## src/rtl/bus_trace_capture.sv

```systemverilog
// rtl/bus_trace_capture.sv - bus snooping trace capture with address trigger; optional TRACE_TIMESTAMP_EN
module bus_trace_capture #(
    parameter int ADDR_W = 8,
    parameter int DATA_W = 8,
    parameter int IRQ_W  = 2,
    parameter int DEPTH  = 64,
    parameter int TS_W   = 16
) (
    input  logic                                 CLK,
    input  logic                                 RESET,
    input  logic [ADDR_W-1:0]                    BUS_ADDR,
    input  logic [DATA_W-1:0]                    BUS_DATA,
    input  logic                                 BUS_WE,
    input  logic                                 BUS_RE,
    input  logic [IRQ_W-1:0]                     BUS_IRQ,
    input  logic                                 ARM,
    input  logic                                 STOP,
    input  logic [ADDR_W-1:0]                    TRIG_ADDR,
    input  logic [ADDR_W-1:0]                    TRIG_MASK,
    input  logic [$clog2(DEPTH)-1:0]             POST_COUNT,
    input  logic [$clog2(DEPTH)-1:0]             RD_IDX,
    output logic [IRQ_W+2+ADDR_W+DATA_W-1:0]     RD_ENTRY,
`ifdef TRACE_TIMESTAMP_EN
    output logic [TS_W-1:0]                      RD_TS,
`endif
    output logic [1:0]                           STATE,
    output logic [$clog2(DEPTH):0]               COUNT,
    output logic [$clog2(DEPTH)-1:0]             TRIG_POS,
    output logic                                 TRIGGERED
);

    localparam int IDX_W = $clog2(DEPTH);
    localparam int E_W   = IRQ_W + 2 + ADDR_W + DATA_W;
`ifdef TRACE_TIMESTAMP_EN
    localparam int STORED_TS_W = TS_W;
`else
    localparam int STORED_TS_W = 0 * TS_W;
`endif
    localparam int MEM_W = E_W + STORED_TS_W;

    typedef enum logic [1:0] {
        IDLE  = 2'd0,
        ARMED = 2'd1,
        POST  = 2'd2,
        DONE  = 2'd3
    } state_t;

    state_t             state, state_next;
    logic [IDX_W-1:0]   wr_ptr;
    logic [IDX_W:0]     count;
    logic [IDX_W-1:0]   trig_ptr;
    logic               triggered;
    logic [IDX_W-1:0]   remaining;
    logic [MEM_W-1:0]   mem [DEPTH];
    logic [MEM_W-1:0]   rd_q;
    logic [MEM_W-1:0]   wr_data;
    logic [E_W-1:0]     entry;
    logic [IDX_W-1:0]   oldest;
    logic [IDX_W-1:0]   rd_addr;
    logic               txn;
    logic               capture;
    logic               hit;

    assign txn     = BUS_WE | BUS_RE;
    // ARM restarts the capture, so a transaction in the ARM cycle is dropped
    assign capture = txn && !ARM && (state == ARMED || state == POST);
    assign hit     = capture && (state == ARMED) && (((BUS_ADDR ^ TRIG_ADDR) & TRIG_MASK) == '0);
    assign entry   = {BUS_IRQ, BUS_WE, BUS_RE, BUS_ADDR, BUS_DATA};

    // once the ring has wrapped, the slot about to be written holds the oldest entry
    assign oldest   = count[IDX_W] ? wr_ptr : '0;
    assign rd_addr  = oldest + RD_IDX;
    assign TRIG_POS = trig_ptr - oldest;

    assign STATE     = state;
    assign COUNT     = count;
    assign TRIGGERED = triggered;
    assign RD_ENTRY  = rd_q[E_W-1:0];

`ifdef TRACE_TIMESTAMP_EN
    logic [TS_W-1:0] ts_cnt;

    // free-running capture timestamp, restarted by ARM and held at all-ones
    always_ff @(posedge CLK) begin
        if (RESET || ARM) begin
            ts_cnt <= '0;
        end else if ((state == ARMED || state == POST) && ts_cnt != '1) begin
            ts_cnt <= ts_cnt + TS_W'(1);
        end
    end

    assign wr_data = {ts_cnt, entry};
    assign RD_TS   = rd_q[MEM_W-1:E_W];
`else
    assign wr_data = entry;
`endif

    // state register
    always_ff @(posedge CLK) begin
        if (RESET) begin
            state <= IDLE;
        end else begin
            state <= state_next;
        end
    end

    // next-state: ARM wins over everything, STOP ends an active capture
    always_comb begin
        state_next = state;
        if (ARM) begin
            state_next = ARMED;
        end else begin
            case (state)
                ARMED: begin
                    if (STOP || (hit && POST_COUNT == '0)) begin
                        state_next = DONE;
                    end else if (hit) begin
                        state_next = POST;
                    end
                end
                POST: begin
                    if (STOP || (capture && remaining == IDX_W'(1))) begin
                        state_next = DONE;
                    end
                end
                default: begin
                    state_next = state;
                end
            endcase
        end
    end

    // write pointer, fill count, trigger bookkeeping and post-trigger countdown
    always_ff @(posedge CLK) begin
        if (RESET) begin
            wr_ptr    <= '0;
            count     <= '0;
            trig_ptr  <= '0;
            triggered <= 1'b0;
            remaining <= '0;
        end else if (ARM) begin
            wr_ptr    <= '0;
            count     <= '0;
            triggered <= 1'b0;
        end else begin
            if (capture) begin
                wr_ptr <= wr_ptr + IDX_W'(1);
                if (!count[IDX_W]) begin
                    count <= count + (IDX_W + 1)'(1);
                end
            end
            if (hit) begin
                trig_ptr  <= wr_ptr;
                triggered <= 1'b1;
                remaining <= POST_COUNT;
            end else if (capture && state == POST) begin
                remaining <= remaining - IDX_W'(1);
            end
        end
    end

    // trace RAM write port; contents survive reset
    always_ff @(posedge CLK) begin
        if (capture) begin
            mem[wr_ptr] <= wr_data;
        end
    end

    // registered readout; a same-slot write this cycle is not yet visible
    always_ff @(posedge CLK) begin
        if (RESET) begin
            rd_q <= '0;
        end else begin
            rd_q <= mem[rd_addr];
        end
    end

endmodule

```

## config.mk

```make
export PLATFORM = asap7
export DESIGN_NAME = bus_trace_capture
export DESIGN_NICKNAME = d
export VERILOG_FILES = /design/src/rtl/bus_trace_capture.sv
export SDC_FILE = /design/constraint.sdc
export NUM_CORES = 1
export LEC_CHECK = 0
export BUFFER_PORTS_ARGS = -buffer_cell BUFx2_ASAP7_75t_R
export CORE_MARGIN = 2.5
export CORE_UTILIZATION = 64
export CORNER = BC
export DETAILED_ROUTE_END_ITERATION = 12
export GPL_ROUTABILITY_DRIVEN = 0
export PLACE_DENSITY = 0.83
export SYNTH_ARGS = -nofsm -noshare
export SYNTH_HDL_FRONTEND = slang
export SYNTH_SLANG_ARGS = --single-unit
```

## constraint.sdc

```tcl
# times in ps, capacitances in fF
create_clock -name CLK -period 950 [get_ports CLK]
set_input_delay 0 -clock CLK [delete_from_list [all_inputs] [get_ports CLK]]
set_output_delay 0 -clock CLK [all_outputs]
set_load 10 [all_outputs]
```

### Word-level counts from Yosys, hierarchy flattened

Memory sizes are Yosys's and may differ from the RTL's. A register that Yosys moved wholly into a read port is not among the register bits.
Index checks and enable logic that the tools add are counted.

| word-level totals | value |
|---|---|
| logic and storage cells | 59 |
| input bits | 52 |
| output and inout port bits | 36 |
| bits in registers | 28 |
| memories | 1 |
| RAM bits | 1,280 |

Memory list:

| name | words | bits a word | read ports | clocked after memory_dff | wr ports | RTL line | source |
|---|---|---|---|---|---|---|---|
| mem | 64 | 20 | 1 | 1 | 1 | 54 | `logic [MEM_W-1:0] mem [DEPTH];` |

| operators by class | value |
|---|---|
| equality and inequality tests | 7 |
| reductions and logical operators | 22 |
| bitwise logic cells | 5 |
| mux-type cells | 11 |
| $add $sub $neg | 5 |

Operators with widths:

| cell | number |
|---|---|
| $mux W6 | 3 |
| $and A8 B8 Y8 | 1 |
| $logic_not A8 Y1 | 1 |
| $xor A8 B8 Y8 | 1 |
| $add A7 B1 Y7 const B | 1 |
| $logic_and A1 B1 Y1 | 7 |
| $mux W7 | 1 |
| $add A6 B1 Y6 const B | 1 |
| $add A6 B6 Y6 | 1 |
| $eq A6 B1 Y1 const B | 1 |
| $logic_not A6 Y1 | 1 |
| $mux W2 | 3 |
| $reduce_and A2 Y1 | 3 |
| $reduce_and A3 Y1 | 2 |
| $sub A6 B1 Y6 const B | 1 |
| $sub A6 B6 Y6 | 1 |
| $ne A4 B3 Y1 const B | 1 |
| $pmux W2 S2 | 1 |
| $reduce_bool A2 Y1 | 2 |
| $logic_or A1 B1 Y1 | 3 |
| $mux W1 | 3 |
| $ne A3 B2 Y1 const B | 1 |
| $ne A3 B3 Y1 const B | 1 |
| $reduce_bool A3 Y1 | 1 |
| other kinds (7) | 8 |

### Logic depth before layout (Yosys ltp)

Gate-level depths: netlist (run 1).

| depth | value |
|---|---|
| word-level depth | 10 |
| depth in mapped cells | 17 |
| gate-level depth less buffers | 14 |

### Worst setup path after synthesis (run 1)

No wires, ideal clock.

| path | value |
|---|---|
| path kind | reg2reg |
| from | reg wr_ptr[0] |
| to | reg rd_q[3], in the netlist RD_ENTRY[3], read port of mem |
| period minus slack after synthesis | 384.2 ps |
| path buffers | 4 |
| slack | 565.8 ps |
| setup time | 15.4 ps |
| data required time | 934.6 ps |
| cell stages (with the launch flop) | 18 |
| data arrival time | 368.8 ps |
| path through | DFFHQNx1 > BUFx2 > NOR2x1 > AND2x2 > AO21x1 > OA21x2 > MAJx2 > INVx1 > FAx1 > INVx1 > FAx1 > BUFx2 > INVx1 > BUFx2 > AND2x2 > BUFx2 > AO221x1 > AO32x1 |

| on the way | value |
|---|---|
| longest elaborated chain between the ends | 2 |

RTL lines:

| what | RTL line | source |
|---|---|---|
| start, declared | 49 | `logic [IDX_W-1:0] wr_ptr;` |
| start signal, assigned | 147 | `wr_ptr <= wr_ptr + IDX_W'(1);` |
| $mux W6 | 71 | `assign oldest = count[IDX_W] ? wr_ptr : '0;` |
| $add A6 B6 Y6 | 72 | `assign rd_addr = oldest + RD_IDX;` |
| end, declared | 55 | `logic [MEM_W-1:0] rd_q;` |

Every way passes these cells.
A chain may end at the register's enable or synchronous reset.

### Worst setup path in the final report (run 1)

| path | value |
|---|---|
| from | reg count[6], in the netlist COUNT[6] |
| to | reg rd_q[16], in the netlist RD_ENTRY[16], read port of mem |

| on the way | value |
|---|---|
| longest elaborated chain between the ends | 2 |

RTL lines:

| what | RTL line | source |
|---|---|---|
| start, declared | 50 | `logic [IDX_W:0] count;` |
| start signal, assigned | 149 | `count <= count + (IDX_W + 1)'(1);` |
| $mux W6 | 71 |  |
| $add A6 B6 Y6 | 72 |  |

Every way passes these cells.

==> results of run 1 <==
==> per-layer routing <==
| layer | wire, µm | vias to the layer above | share of wire | track usage |
|---|---|---|---|---|
| M1 | - | 22200 | - | - |
| M2 | 7080 | 33700 | 0.32 | 0.328 |
| M3 | 10500 | 5389 | 0.48 | 0.293 |
| M4 | 3610 | 475 | 0.17 | 0.0445 |
| M5 | 599 | 14 | 0.027 | 0.0281 |
| M6 | 21 | 0 | 0.00096 | 0 |
| M7 | 0 | - | 0 | 0 |
==> synth_stat cells (5+ instances only) <==
master / number / share of area
AO21x1_ASAP7_75t_R: 1635 / 0.16
AND3x1_ASAP7_75t_R: 394 / 0.039
OR4x1_ASAP7_75t_R: 65 / 0.0076
DFFHQNx1_ASAP7_75t_R: 1328 / 0.44
OAI21x1_ASAP7_75t_R: 40 / 0.0053
BUFx3_ASAP7_75t_R: 38 / 0.0038
XNOR2x2_ASAP7_75t_R: 12 / 0.0022
AO32x1_ASAP7_75t_R: 26 / 0.0035
OA211x2_ASAP7_75t_R: 75 / 0.010
INVx1_ASAP7_75t_R: 120 / 0.0060
OA21x2_ASAP7_75t_R: 166 / 0.019
NAND2x1_ASAP7_75t_R: 148 / 0.015
FAx1_ASAP7_75t_R: 7 / 0.0016
OAI22x1_ASAP7_75t_R: 64 / 0.011
AO221x1_ASAP7_75t_R: 175 / 0.029
XOR2x2_ASAP7_75t_R: 11 / 0.0020
BUFx2_ASAP7_75t_R: 657 / 0.055
AND4x1_ASAP7_75t_R: 49 / 0.0057
OR3x1_ASAP7_75t_R: 37 / 0.0037
AND2x2_ASAP7_75t_R: 178 / 0.018
AOI221x1_ASAP7_75t_R: 21 / 0.0049
OA22x2_ASAP7_75t_R: 48 / 0.0080
OR2x2_ASAP7_75t_R: 5 / 0.00050
AOI211x1_ASAP7_75t_R: 20 / 0.0040
AOI21x1_ASAP7_75t_R: 45 / 0.0060
NOR2x1_ASAP7_75t_R: 1268 / 0.13
NOR2x2_ASAP7_75t_R: 6 / 0.0010
==> worst max-delay path, stage by stage, from the launching register on <==
cell and delay [ps]:
DFFHQNx1_ASAP7_75t_R 77, NOR2x1_ASAP7_75t_R 28, AND2x2_ASAP7_75t_R 24, INVx1_ASAP7_75t_R 11
FAx1_ASAP7_75t_R 47, BUFx6f_ASAP7_75t_R 40, INVx3_ASAP7_75t_R 23, BUFx6f_ASAP7_75t_R 39
BUFx3_ASAP7_75t_R 62, AND4x1_ASAP7_75t_R 36, AO221x1_ASAP7_75t_R 18, OAI21x1_ASAP7_75t_R 8
OA221x2_ASAP7_75t_R 27, AO221x1_ASAP7_75t_R 24, AO32x1_ASAP7_75t_R 22
==> what timing repair did <==
action	4_1_cts	5_1_grt
hold endpoints to repair	550	1
hold buffers	136	1
endpoints found under the setup margin	0	0
resized for setup	0	0
==> through the flow <==
| stage | utilization | setup slack [ps] | instance area (µm²) | instances |
|---|---|---|---|---|
| floorplan | - | 566 | 874 | 6661 |
| global placement | 0.625 | 375 | 846 | 6468 |
| detailed placement | 0.625 | 377 | 846 | 6468 |
| CTS | 0.654 | 369 | 885 | 6722 |
| global route | 0.654 | 330 | 885 | 6723 |
| finish | 0.654 | 328 | 885 | 6723 |
==> sequential cells by signal (all words and copies together) (netlist names) <==
name	count
COUNT	7
RD_ENTRY	20
STATE	2
TRIGGERED	1
mem	1280
remaining	6
trig_ptr	6
wr_ptr	6
==> cells by family after synthesis <==
kind of cell / share of synthesized area
AO/OA/AOI/OAI: 0.267
adder cells (fa/ha/maj): 0.00179
flip-flops: 0.443
buffers and inverters: 0.0654
XOR/XNOR: 0.00442
AND/OR/NAND/NOR: 0.219
==> power groups by stage <==
stage	registers [mW]	logic, mW	clock network (mW)
after floorplan	2.30	0.375	0
after CTS	2.24	0.441	1.55
after detailed placement	2.31	0.428	0
final	2.23	0.451	1.56
after global placement	2.31	0.425	0
after global routing	2.24	0.463	1.61
==> layout make-up <==
class                   count  area, µm²  share of cell area
multi-input cells        4513        430               0.485
well taps                 341       9.94              0.0112
flip-flops and latches   1328        387               0.437
inverters                 120       5.28             0.00596
clock buffers             109       27.4              0.0309
repair buffers            303       24.0              0.0271
clock inverters             9       1.76             0.00199
==> worst paths after layout <==
| kind | start | to | slack [ps] | depth (start not counted) |
|---|---|---|---|---|
| setup / recovery | COUNT[6] | RD_ENTRY[16] | 328 | 14 |
| hold / removal | BUS_DATA[3] | mem[32][3] | 5 | 5 |
| setup reg to reg | COUNT[6] | RD_ENTRY[16] | 328 | 14 |
| hold reg to reg | mem[43][7] | mem[43][7] | 45 | 2 |
==> results summary, run 1 <==
The region available for standard cell placement spans between 1000 and 1500 µm². Setup repair after global routing left no endpoint under its margin. The maximum fanout encountered on the critical timing path came out at 140. In the layout the commonest cells are AO21x1_ASAP7_75t_R, DFFHQNx1_ASAP7_75t_R, NOR2x1_ASAP7_75t_R. The row count is 136. Power comes to between 4 and 5 mW. The synthesis-to-layout area growth came out at 1.29%. TritonCTS built the clock tree.

The number of nets produced by synthesis is 6720. The first-pass GRT wire length is 31700 µm. The register share of total power came out at 0.526.

The aggregate negative setup slack came out at 0 ps. The cell-internal power came out at 3.19 mW. In the finished design, the share of the clock period the worst path needs comes to 0.655.

The buffers inserted during post-CTS setup optimization came out at 0. The final reports fail on slew limit. The run finished, with violations left. The area enclosed by the die boundary came out at between 1500 and 2000 µm².

The endpoint required time on the critical path is 1027 ps. The number of nets with antenna violations after detailed routing came out at 0. Data on the critical path arrives at its endpoint at 698 ps.

The clock transition at the registers of the reported paths is ~22 ps. The number of global-route vias before repair came to 53500. The achievable clock frequency came out at 1.61 GHz. Of the cells placed in the final design, the portion with a size suffix greater than 1 is 0.146. The TritonCTS buffer count came out at 67.

The total overflow left after global routing is 0. The shortest clock period the worst path allows after layout is 622 ps. In this run the power density over the cells is 4800 nW/µm². STA classifies the critical path startpoint as a flip-flop. The post-detailed-placement half-perimeter wirelength came out at 12000 µm. Among all flip-flop cells after synthesis, the most frequent one is DFFHQNx1_ASAP7_75t_R. The CTS sink count is 1328. For this design the total switching power over the nets is 1.05 mW. The die height came out at 42.0 µm. The total detailed-routing wirelength is around 22000 µm. The root buffer cell chosen for the clock tree is BUFx8_ASAP7_75t_R. The worst setup skew after layout is 10.7 ps. The cell area after synthesis is 874 µm². The pin count of the biggest net entering global routing is 141. The analysis attributes to cell leakage a power of 546 nW. The synthesized flop and latch total came out at about 1300. After synthesis, the share of flip-flops with an asynchronous set or reset is 0. In the routed layout, each cell is associated on average with a via count of just over 9. The total of warnings raised by yosys is 1. After detailed routing, the number of remaining DRC violations is 0. Setup violations remaining at the end of the flow were counted as 0. The total number of nets in the final design is 6392. The x dimension of the die is about 42 µm.

The count of boundary I/O pins came out at 88. The remaining max-slew budget at the tightest pin came out at -0.0336. The number of standard cells after synthesis came out at 6661. The path type of the worst setup path is reg2reg. The share of power burned in the clock network is 0.367.

The number of endpoints with negative hold slack in the final report came out at 0. The max-cap check violation count came out at 0. The minimum hold slack is 4.79 ps. The number of inserted diodes came out at 0. The first-iteration detailed-routing DRC count came out at approximately 1900. Leaving out fill and tap cells, the most frequent cell in the layout is AO21x1_ASAP7_75t_R. For this configuration, the core starts out at a cell density of 0.645. The number of buffers inserted by port buffering came out at 87.

Dividing the detail-routed wire length by the instance count gives 3.24 µm. The number of unique standard cell types used by synthesis is 40. The share of total power consumed by net switching came out at 0.248. After filler insertion, the fill cell instance count of the layout stands at 6450. The H-tree level count came out at 3. Of the total power, combinational logic draws 0.106. The actual slew at the worst max-slew pin is 331 ps. The first detailed-routing pass ran for 5 iterations. The count of pins over their slew limit is 17. The maximum vdd drop came out at 0.00298 V.

The longest clock path from root to sink contains 3 buffers. Across every metal layer, demand over resource in global routing totals 0.142. The register area share after synthesis is 0.443. The worst-skew pair later-pin latency came out at 84 ps. In this run the worst hold path is classified as in2reg. The mean instance size in the synthesized netlist is 0.131 µm². The total number of vias came out at 61800.

The sort of element at the end of the critical path is a flip-flop.
Note: power is estimated with default switching activity, not from simulation.
==> inputs of run 2 (changes only) <==
Settings changed: ABC_AREA from default to 1, CORE_UTILIZATION 64 to 57, PLACE_DENSITY 0.83 to 0.78.
Clock period 950 ps to 514 ps, I/O delays scaled along.
==> run 2 against run 1 <==
- the run now ends clean
- register-to-register slack worse by 310 ps
- fmax up 27%
- total power up 82%
- non-clock buffer count up 173
- synthesized cell count up 18%
- clock skew down 0.32 ps
- clock-buffer cell count down 4
- area after synthesis up 12%
==> results summary, run 2 <==
The run finished with clean final reports. The async set or reset register ratio after synthesis is 0 (unchanged). The startpoint of the lowest-slack register-to-register path is COUNT[6]. The core footprint was 1700 µm² (+25%).

The number of unique standard cell types used by synthesis is 37 (-7.5%). The maximum buffer depth of the clock tree was 3 (unchanged). The pin count of the biggest net entering global routing was 73 (-48%).

The number of flip-flops in the largest register is 1280 (unchanged). The area fraction of the dominant cell type after synthesis is 0.396 (-0.0469). The critical path in this run is classified as reg2reg. The first-iteration detailed-routing DRC count was 1426 (-26%). The hold-fix buffer count after cts is 177 (+30%). In this run the clock root is driven by a BUFx8_ASAP7_75t_R. The remaining max-slew budget at the tightest pin is 0.0968 (+0.130). In this run the critical register-to-register path is captured at RD_ENTRY[18]. The total number of vias is 67500 (+9.1%).

The startpoint kind of the worst setup timing path is a flip-flop. The x dimension of the die came out at 46.4 µm (+11%). The top cell types in the final layout, fill and taps aside, are NOR2x1_ASAP7_75t_R, DFFHQNx1_ASAP7_75t_R, AO21x1_ASAP7_75t_R. Walking the worst path, the cells encountered are NOR2x2 -> NAND2x2 -> BUFx3 -> NAND2x2 -> BUFx6f -> OAI21x1 -> AOI21x1 -> OAI21x1 -> AOI21x1 -> AOI21x1 -> NAND2x1 -> AOI21x1. The synthesis-to-layout area growth is 2.72%. The final core area utilization is 0.591 (-0.0623). The number of global-route vias before repair is 59000 (+10%). The number of design rule violations left after detail routing came to 0 (unchanged). The actual slew at the worst max-slew pin came out at 289 ps (-41.7 ps).

The shortest clock period the worst path allows after layout came out at 491 ps (-130 ps). By count the netlist is led by NOR2x1_ASAP7_75t_R, DFFHQNx1_ASAP7_75t_R, AO21x1_ASAP7_75t_R. TritonCTS built the clock tree. The standard cell area after detailed placement came to 963 µm² (+14%).

The register-to-register path setup slack is 23 ps (-306 ps). The total of endpoints with negative setup slack in the final report is 0 (unchanged). The worst setup skew after layout was 10.4 ps (-0.322 ps). Setup repair after global routing left no endpoint under its margin. The number of inserted diodes is 0 (unchanged). The critical path's most frequent cell is AOI21x1_ASAP7_75t_R.

The leakage power came to 606 nW (+11%). The worst path buffer plus inverter count came to 2 (-3). The total power density per cell area came out at 7700 nW/µm² (+61%). The post-detailed-route wirelength per cell was 2.90 µm (-11%).

The total global routing track utilization was 0.128 (-0.0144). The length of routed M4 wiring is 3110 µm (-14%). The worst-skew pair later-pin latency came out at 87 ps (+3 ps). Grouping stages by cell kind, the critical path spends the most delay in simple AND/OR/NAND/NOR gates. The worst-case setup margin in the final layout is 22.5 ps (-306 ps). The most common cell in the synthesized netlist is NOR2x1_ASAP7_75t_R. The class of the worst hold path is in2reg.

The hold path startpoint is BUS_ADDR[4]. The worst hold path cell count is 5 (unchanged). The H-tree level count is 3 (unchanged). The area enclosed by the die boundary is 2150 µm² (+22%). The critical path data arrival time was 559 ps (-140 ps). The count of boundary I/O pins came out at 88 (unchanged).

The count of pins over their slew limit is 0 (-17). The aggregate negative setup slack is 0 ps (unchanged). The max-cap check violation count came out at 0 (unchanged).

The total global routing overflow came to 0 (unchanged). The post-route cell area is 1000 µm² (+13%). The CTS sink count is 1328 (unchanged). The register area share after synthesis is 0.396 (-0.0469). The delay of the slowest cell on the worst path is 80 ps (+2 ps).

The number of gates resized after CTS came out at 0 (unchanged). For hold timing, the worst endpoint is mem[19][12]. The total of warnings raised by yosys was 1 (unchanged).

The cell count of the worst reg-to-reg path is 12 (-2). The per-cell via count in the routed design came to 8.27 (-10%). The achievable clock frequency was 2.03 GHz (+27%). The die height is 46.4 µm (+11%).

The number of iterations in the first detailed-routing pass came to 5 (unchanged). The M2 wire length came to 8270 µm (+17%). The synthesized flop and latch total is 1328 (unchanged).

The sort of element at the end of the critical path is a flip-flop. The number of buffers inserted by port buffering is 87 (unchanged). The buffers inserted during post-CTS setup optimization is 0 (unchanged). Yosys attributes the largest share of cell area to DFFHQNx1_ASAP7_75t_R, NOR2x1_ASAP7_75t_R, AOI21x1_ASAP7_75t_R. The clock transition at the registers of the reported paths is 16 ps (-7 ps). The length of routed M3 wiring came out at 11700 µm (+11%). The post-detailed-placement half-perimeter wirelength came out at 14500 µm (+21%). The row count came out at 152 (+12%).

The number of standard cells after synthesis came out at 7889 (+18%). The cell area after synthesis came out at 977 µm² (+12%). The effective utilization at floorplan came out at 0.576 (-0.0696).

The number of nets with antenna violations after detailed routing came out at 0 (unchanged). The number of nets produced by synthesis is 7948 (+18%). The share of the cycle needed by the critical path after routing came out at 0.956 (+0.302). The total detailed-routing wirelength was 23600 µm (+8.3%). The number of endpoints with negative hold slack in the final report is 0 (unchanged). The endpoint required time on the critical path is 581 ps (-445 ps). The fraction of layout cells with a size suffix above 1 is 0.0986 (-0.0477). The maximum vdd drop came out at 0.00363 V (+22%). The library cell used most frequently in the layout, excluding fill and tap cells, is NOR2x1_ASAP7_75t_R.

The total number of nets in the final design is 7784 (+22%). The worst slack at placement came out at 88.9 ps (-288 ps). The largest total area in the synthesized netlist belongs to DFFHQNx1_ASAP7_75t_R. The first-pass GRT wire length is 34800 µm (+9.7%). In the synthesized netlist the dominant register cell turns out to be DFFHQNx1_ASAP7_75t_R. The mean instance size in the synthesized netlist is 0.124 µm² (-5.6%). For this design, the slowest cell found on the critical path is DFFHQNx1_ASAP7_75t_R. The register with the most flip-flops in the final layout is mem. The TritonCTS buffer count is 68 (+1.5%).

The maximum fanout encountered on the critical timing path came out at 60 (-57%).
==> run 2: changes by cell type in the layout (fill, tap and decap cells not counted), sizes merged, moves of 169 or more <==
| cell | previous run | this run |
|---|---|---|
| NAND2 | 149 | 345 |
| AO221 | 175 | 0 |
| AND3 | 395 | 72 |
| INV | 126 | 900 |
| OAI21 | 40 | 670 |
| AOI21 | 45 | 962 |
| BUF | 412 | 581 |
| AO21 | 1635 | 1279 |
==> run 2: cells by family (layout without fill, tap and decap cells) <==
logic type,Yosys count,in the layout,synth area share
XOR/XNOR,19,19,0.00312
adder cells (fa/ha/maj),7,7,0.00146
buffers and inverters,1597,1483,0.0956
AO/OA/AOI/OAI,3048,3048,0.326
AND/OR/NAND/NOR,1890,1890,0.178
flip-flops,1328,1328,0.396
==> run 2: worst min-delay path, cell delays in order <==
cell,delay [ps]
BUFx2_ASAP7_75t_R,10
BUFx2_ASAP7_75t_R,15
BUFx2_ASAP7_75t_R,14
BUFx3_ASAP7_75t_R,31
AO21x1_ASAP7_75t_R,28
==> run 2: final cells by class <==
| class | instances | area [µm²] |
|---|---|---|
| repair buffers | 476 | 41.2 |
| clock inverters | 15 | 2.03 |
| inverters | 887 | 39.0 |
| well taps | 381 | 11.1 |
| clock buffers | 105 | 26.4 |
| fillers | 8456 | 694 |
| flip-flops and latches | 1328 | 387 |
| multi-input cells | 4964 | 497 |
==> run 2: worst max path at each step <==
stage          slack, ps       from  cells past startpoint           end
5_1_grt               30  wr_ptr[0]                     12  RD_ENTRY[18]
2_1_floorplan        144   COUNT[6]                     17   RD_ENTRY[3]
6_report              23   COUNT[6]                     12  RD_ENTRY[18]
4_1_cts               77   COUNT[6]                     14   RD_ENTRY[9]
3_5_place_dp          89   COUNT[6]                     14  RD_ENTRY[16]
3_3_place_gp          94   COUNT[6]                     14  RD_ENTRY[16]
==> run 2: through the flow <==
step	std cells	total power [mW]	hold slack, ps
5_1_grt	8156	7.85	4.72
4_1_cts	8156	7.71	0.901
2_1_floorplan	7889	4.82	1.66
3_5_place_dp	7859	4.96	19.2
3_3_place_gp	7859	4.96	19.3
6_report	8156	7.73	1.55
==> run 2: where the power goes <==
part           internal [mW]  total, mW  switching (mW)
clock                   1.44       2.86            1.41
combinational          0.292      0.898           0.605
sequential              3.94       3.97          0.0284
total                   5.68       7.73            2.05
==> run 2: per-layer routing <==
metal,up-vias,track usage,share of wire
M1,25100,-,-
M2,37400,0.300,0.35
M3,4685,0.268,0.49
M4,324,0.0301,0.13
M5,0,0.0209,0.024
M6,0,0,0
M7,-,0,0
==> inputs of run 3 (changes only) <==
Settings changed: PLACE_DENSITY 0.78 to default, PLACE_DENSITY_LB_ADDON from default to 0.12, RECOVER_POWER from default to 100.
==> run 3 against run 2 <==
- the flow now finishes with violations (capacitance limit, slew limit)
- worst setup slack improved by 5.3 ps
- sequential share of layout area about the same
- cell count increased by 0.16%
- clock-buffer cell count increased by 7
- final area about the same
- die area unchanged
- highest routed layer is now M6
==> results summary, run 3 (synthesis results as in run 2) <==
The flow ran to the end, but the final reports show violations. The checks that failed: capacitance limit, slew limit. The number of inserted diodes came out at 0 (unchanged). The cell-internal power is 5.76 mW (+1.4%). The total number of vias is 67200 (-0.39%). The startpoint kind of the worst setup timing path is a flip-flop. The number of buffers inserted by port buffering is 87 (unchanged). The critical path data arrival time is 551 ps (-8 ps). The number of nets with antenna violations after detailed routing is 0 (unchanged). The total power of the final layout came to 7.83 mW (+1.3%).

The max-cap check violation count was 2 (+2). The worst setup path is captured at a flip-flop. The number of global-route vias before repair is 57200 (-3.1%). The maximum buffer depth of the clock tree came out at 3 (unchanged). The number of endpoints with negative hold slack in the final report was 0 (unchanged). The die height is 46.4 µm (unchanged). The maximum fanout encountered on the critical timing path is 23 (-62%). The total global routing overflow is 0 (unchanged). The actual slew at the worst max-slew pin is 351 ps (+61.7 ps). The share of the cycle needed by the critical path after routing is 0.946 (-0.0104).

The M2 wire length came to 9380 µm (+13%). The pin count of the biggest net entering global routing is 78 (+6.8%). The total global routing track utilization came out at 0.132 (+0.00405). The worst setup skew after layout came to 9.60 ps (-0.807 ps). The leakage power came out at 604 nW (-0.39%). The endpoint required time on the critical path came out at 579 ps (-2 ps).

The count of boundary I/O pins is 88 (unchanged). The length of routed M3 wiring is 12100 µm (+3.4%). Counting flops per register, the top entry is mem.

The fraction of power consumed by combinational cells was 0.116 (about the same). The TritonCTS buffer count is 72 (+5.9%). The shortest clock period the worst path allows after layout is 486 ps (-5.33 ps). The x dimension of the die is 46.4 µm (unchanged). The H-tree level count came out at 3 (unchanged). The length of routed M4 wiring was 2610 µm (-16%). The register share of total power is 0.508 (-0.006). The post-detailed-route wirelength per cell is 2.99 µm (+3.2%). The count of pins over their slew limit came out at 141 (+141). Setup repair after global routing left no endpoint under its margin. The number of flip-flops in the largest register came out at 1280 (unchanged). TritonCTS built the clock tree. The first-pass GRT wire length came to 35400 µm (+1.8%).

The worst slack at placement is 79.3 ps (-9.61 ps). The clock transition at the registers of the reported paths is 15 ps (about the same). The aggregate negative setup slack is 0 ps (unchanged). The share of power burned in the clock network is 0.376 (+0.006). The remaining max-slew budget at the tightest pin came out at -0.0959 (-0.193). The synthesis-to-layout area growth is 2.78% (about the same). The share of total power consumed by net switching is 0.264 (-0.00112).

The core footprint is 1700 µm² (unchanged). The total detailed-routing wirelength came out at 24400 µm (+3.4%). The register-to-register path setup slack came out at 28 ps (+5 ps).

The area enclosed by the die boundary came out at 2150 µm² (unchanged). The total of endpoints with negative setup slack in the final report came out at 0 (unchanged). The switching power summed over all nets came out at 2.07 mW (+0.85%). Leaving out fill and tap cells, the most frequent cell in the layout is NOR2x1_ASAP7_75t_R. The effective utilization at floorplan is 0.576 (unchanged). The worst-case setup margin in the final layout was 27.9 ps (+5.33 ps). The worst-skew pair later-pin latency came out at 85 ps (-2 ps). The post-detailed-placement half-perimeter wirelength came out at 15500 µm (+6.6%). The fraction of layout cells with a size suffix above 1 came out at 0.0987 (about the same). The achievable clock frequency came out at 2.06 GHz (+1.1%).

The per-cell via count in the routed design is 8.23 (-0.55%). In this run the worst hold path is classified as in2reg. The CTS sink count is 1328 (unchanged). The maximum vdd drop is 0.00307 V (-15%).

The row count came out at 152 (unchanged). The number of design rule violations left after detail routing came out at 0 (unchanged). Leaving out fill and tap cells, the most frequent cells in the layout are NOR2x1_ASAP7_75t_R, DFFHQNx1_ASAP7_75t_R, AO21x1_ASAP7_75t_R. The first-iteration detailed-routing DRC count came out at 1177 (-17%).

The root buffer cell is BUFx8_ASAP7_75t_R. The total number of nets in the final design was 7797 (+0.17%). The total power density per cell area is 7790 nW/µm² (+1.2%). The worst setup path is of the reg2reg kind. The number of iterations in the first detailed-routing pass is 4 (-1).
==> run 3: final cells by class <==
| cell class | count | area (µm²) |
|---|---|---|
| Clock inverter | 12 | 1.47 |
| Clock buffer | 112 | 28.0 |
| Multi-Input combinational cell | 4964 | 496 |
| Timing Repair Buffer | 485 | 41.5 |
| Sequential cell | 1328 | 387 |
| Inverter | 887 | 39.0 |
| Fill cell | 8908 | 693 |
| Tap cell | 381 | 11.1 |
==> run 3: layer usage <==
metal  vias to the layer above  part of all wire  GRT usage
M1                       25100                 -          -
M2                       38000              0.38      0.323
M3                        3921              0.49      0.275
M4                         239              0.11     0.0249
M5                           5             0.015     0.0146
M6                           0          0.000082          0
M7                           -                 0          0
==> run 3: path summary, 6_finish.rpt <==
check                               from     endpoint  depth (start not counted)
worst max-delay path            COUNT[6]  RD_ENTRY[2]                         12
worst min-delay path              BUS_RE  mem[40][16]                          7
worst max register to register  COUNT[6]  RD_ENTRY[2]                         12
worst min register to register  COUNT[5]     COUNT[5]                          1
==> run 3: critical path, cell delays in order (launching register included) <==
cell	delay, ps
DFFHQNx1_ASAP7_75t_R	58
NOR2x1_ASAP7_75t_R	35
NAND2x2_ASAP7_75t_R	18
FAx1_ASAP7_75t_R	75
INVx2_ASAP7_75t_R	78
BUFx2_ASAP7_75t_R	61
OA21x2_ASAP7_75t_R	28
OAI21x1_ASAP7_75t_R	9
AOI21x1_ASAP7_75t_R	12
OAI21x1_ASAP7_75t_R	14
NAND2x1_ASAP7_75t_R	15
NAND2x1_ASAP7_75t_R	9
AOI21x1_ASAP7_75t_R	10
==> run 3: repair_timing <==
item	4_1_cts	5_1_grt
setup endpoints to repair	0	0
setup buffers	0	0
hold buffers	165	0
gates resized for setup	0	0
hold endpoints to repair	837	0
==> run 3: power by group through the flow <==
stage | combinational (mW) | sequential [mW] | clock, mW
after floorplan | 0.714 | 4.11 | 0
after global placement | 0.866 | 4.11 | 0
after detailed placement | 0.868 | 4.11 | 0
after CTS | 0.896 | 3.98 | 2.95
after global routing | 0.937 | 3.97 | 3.05
final | 0.906 | 3.98 | 2.95
==> run 3: through the flow <==
stage,hold WS [ps],instances,utilization,area (µm²)
after floorplan,1.66,7889,-,977
after CTS,0.452,8168,0.593,1010
after global routing,6.62,8169,0.592,1000
after detailed placement,19.4,7879,0.569,965
final,12.7,8169,0.592,1000
after global placement,19.2,7879,0.569,965
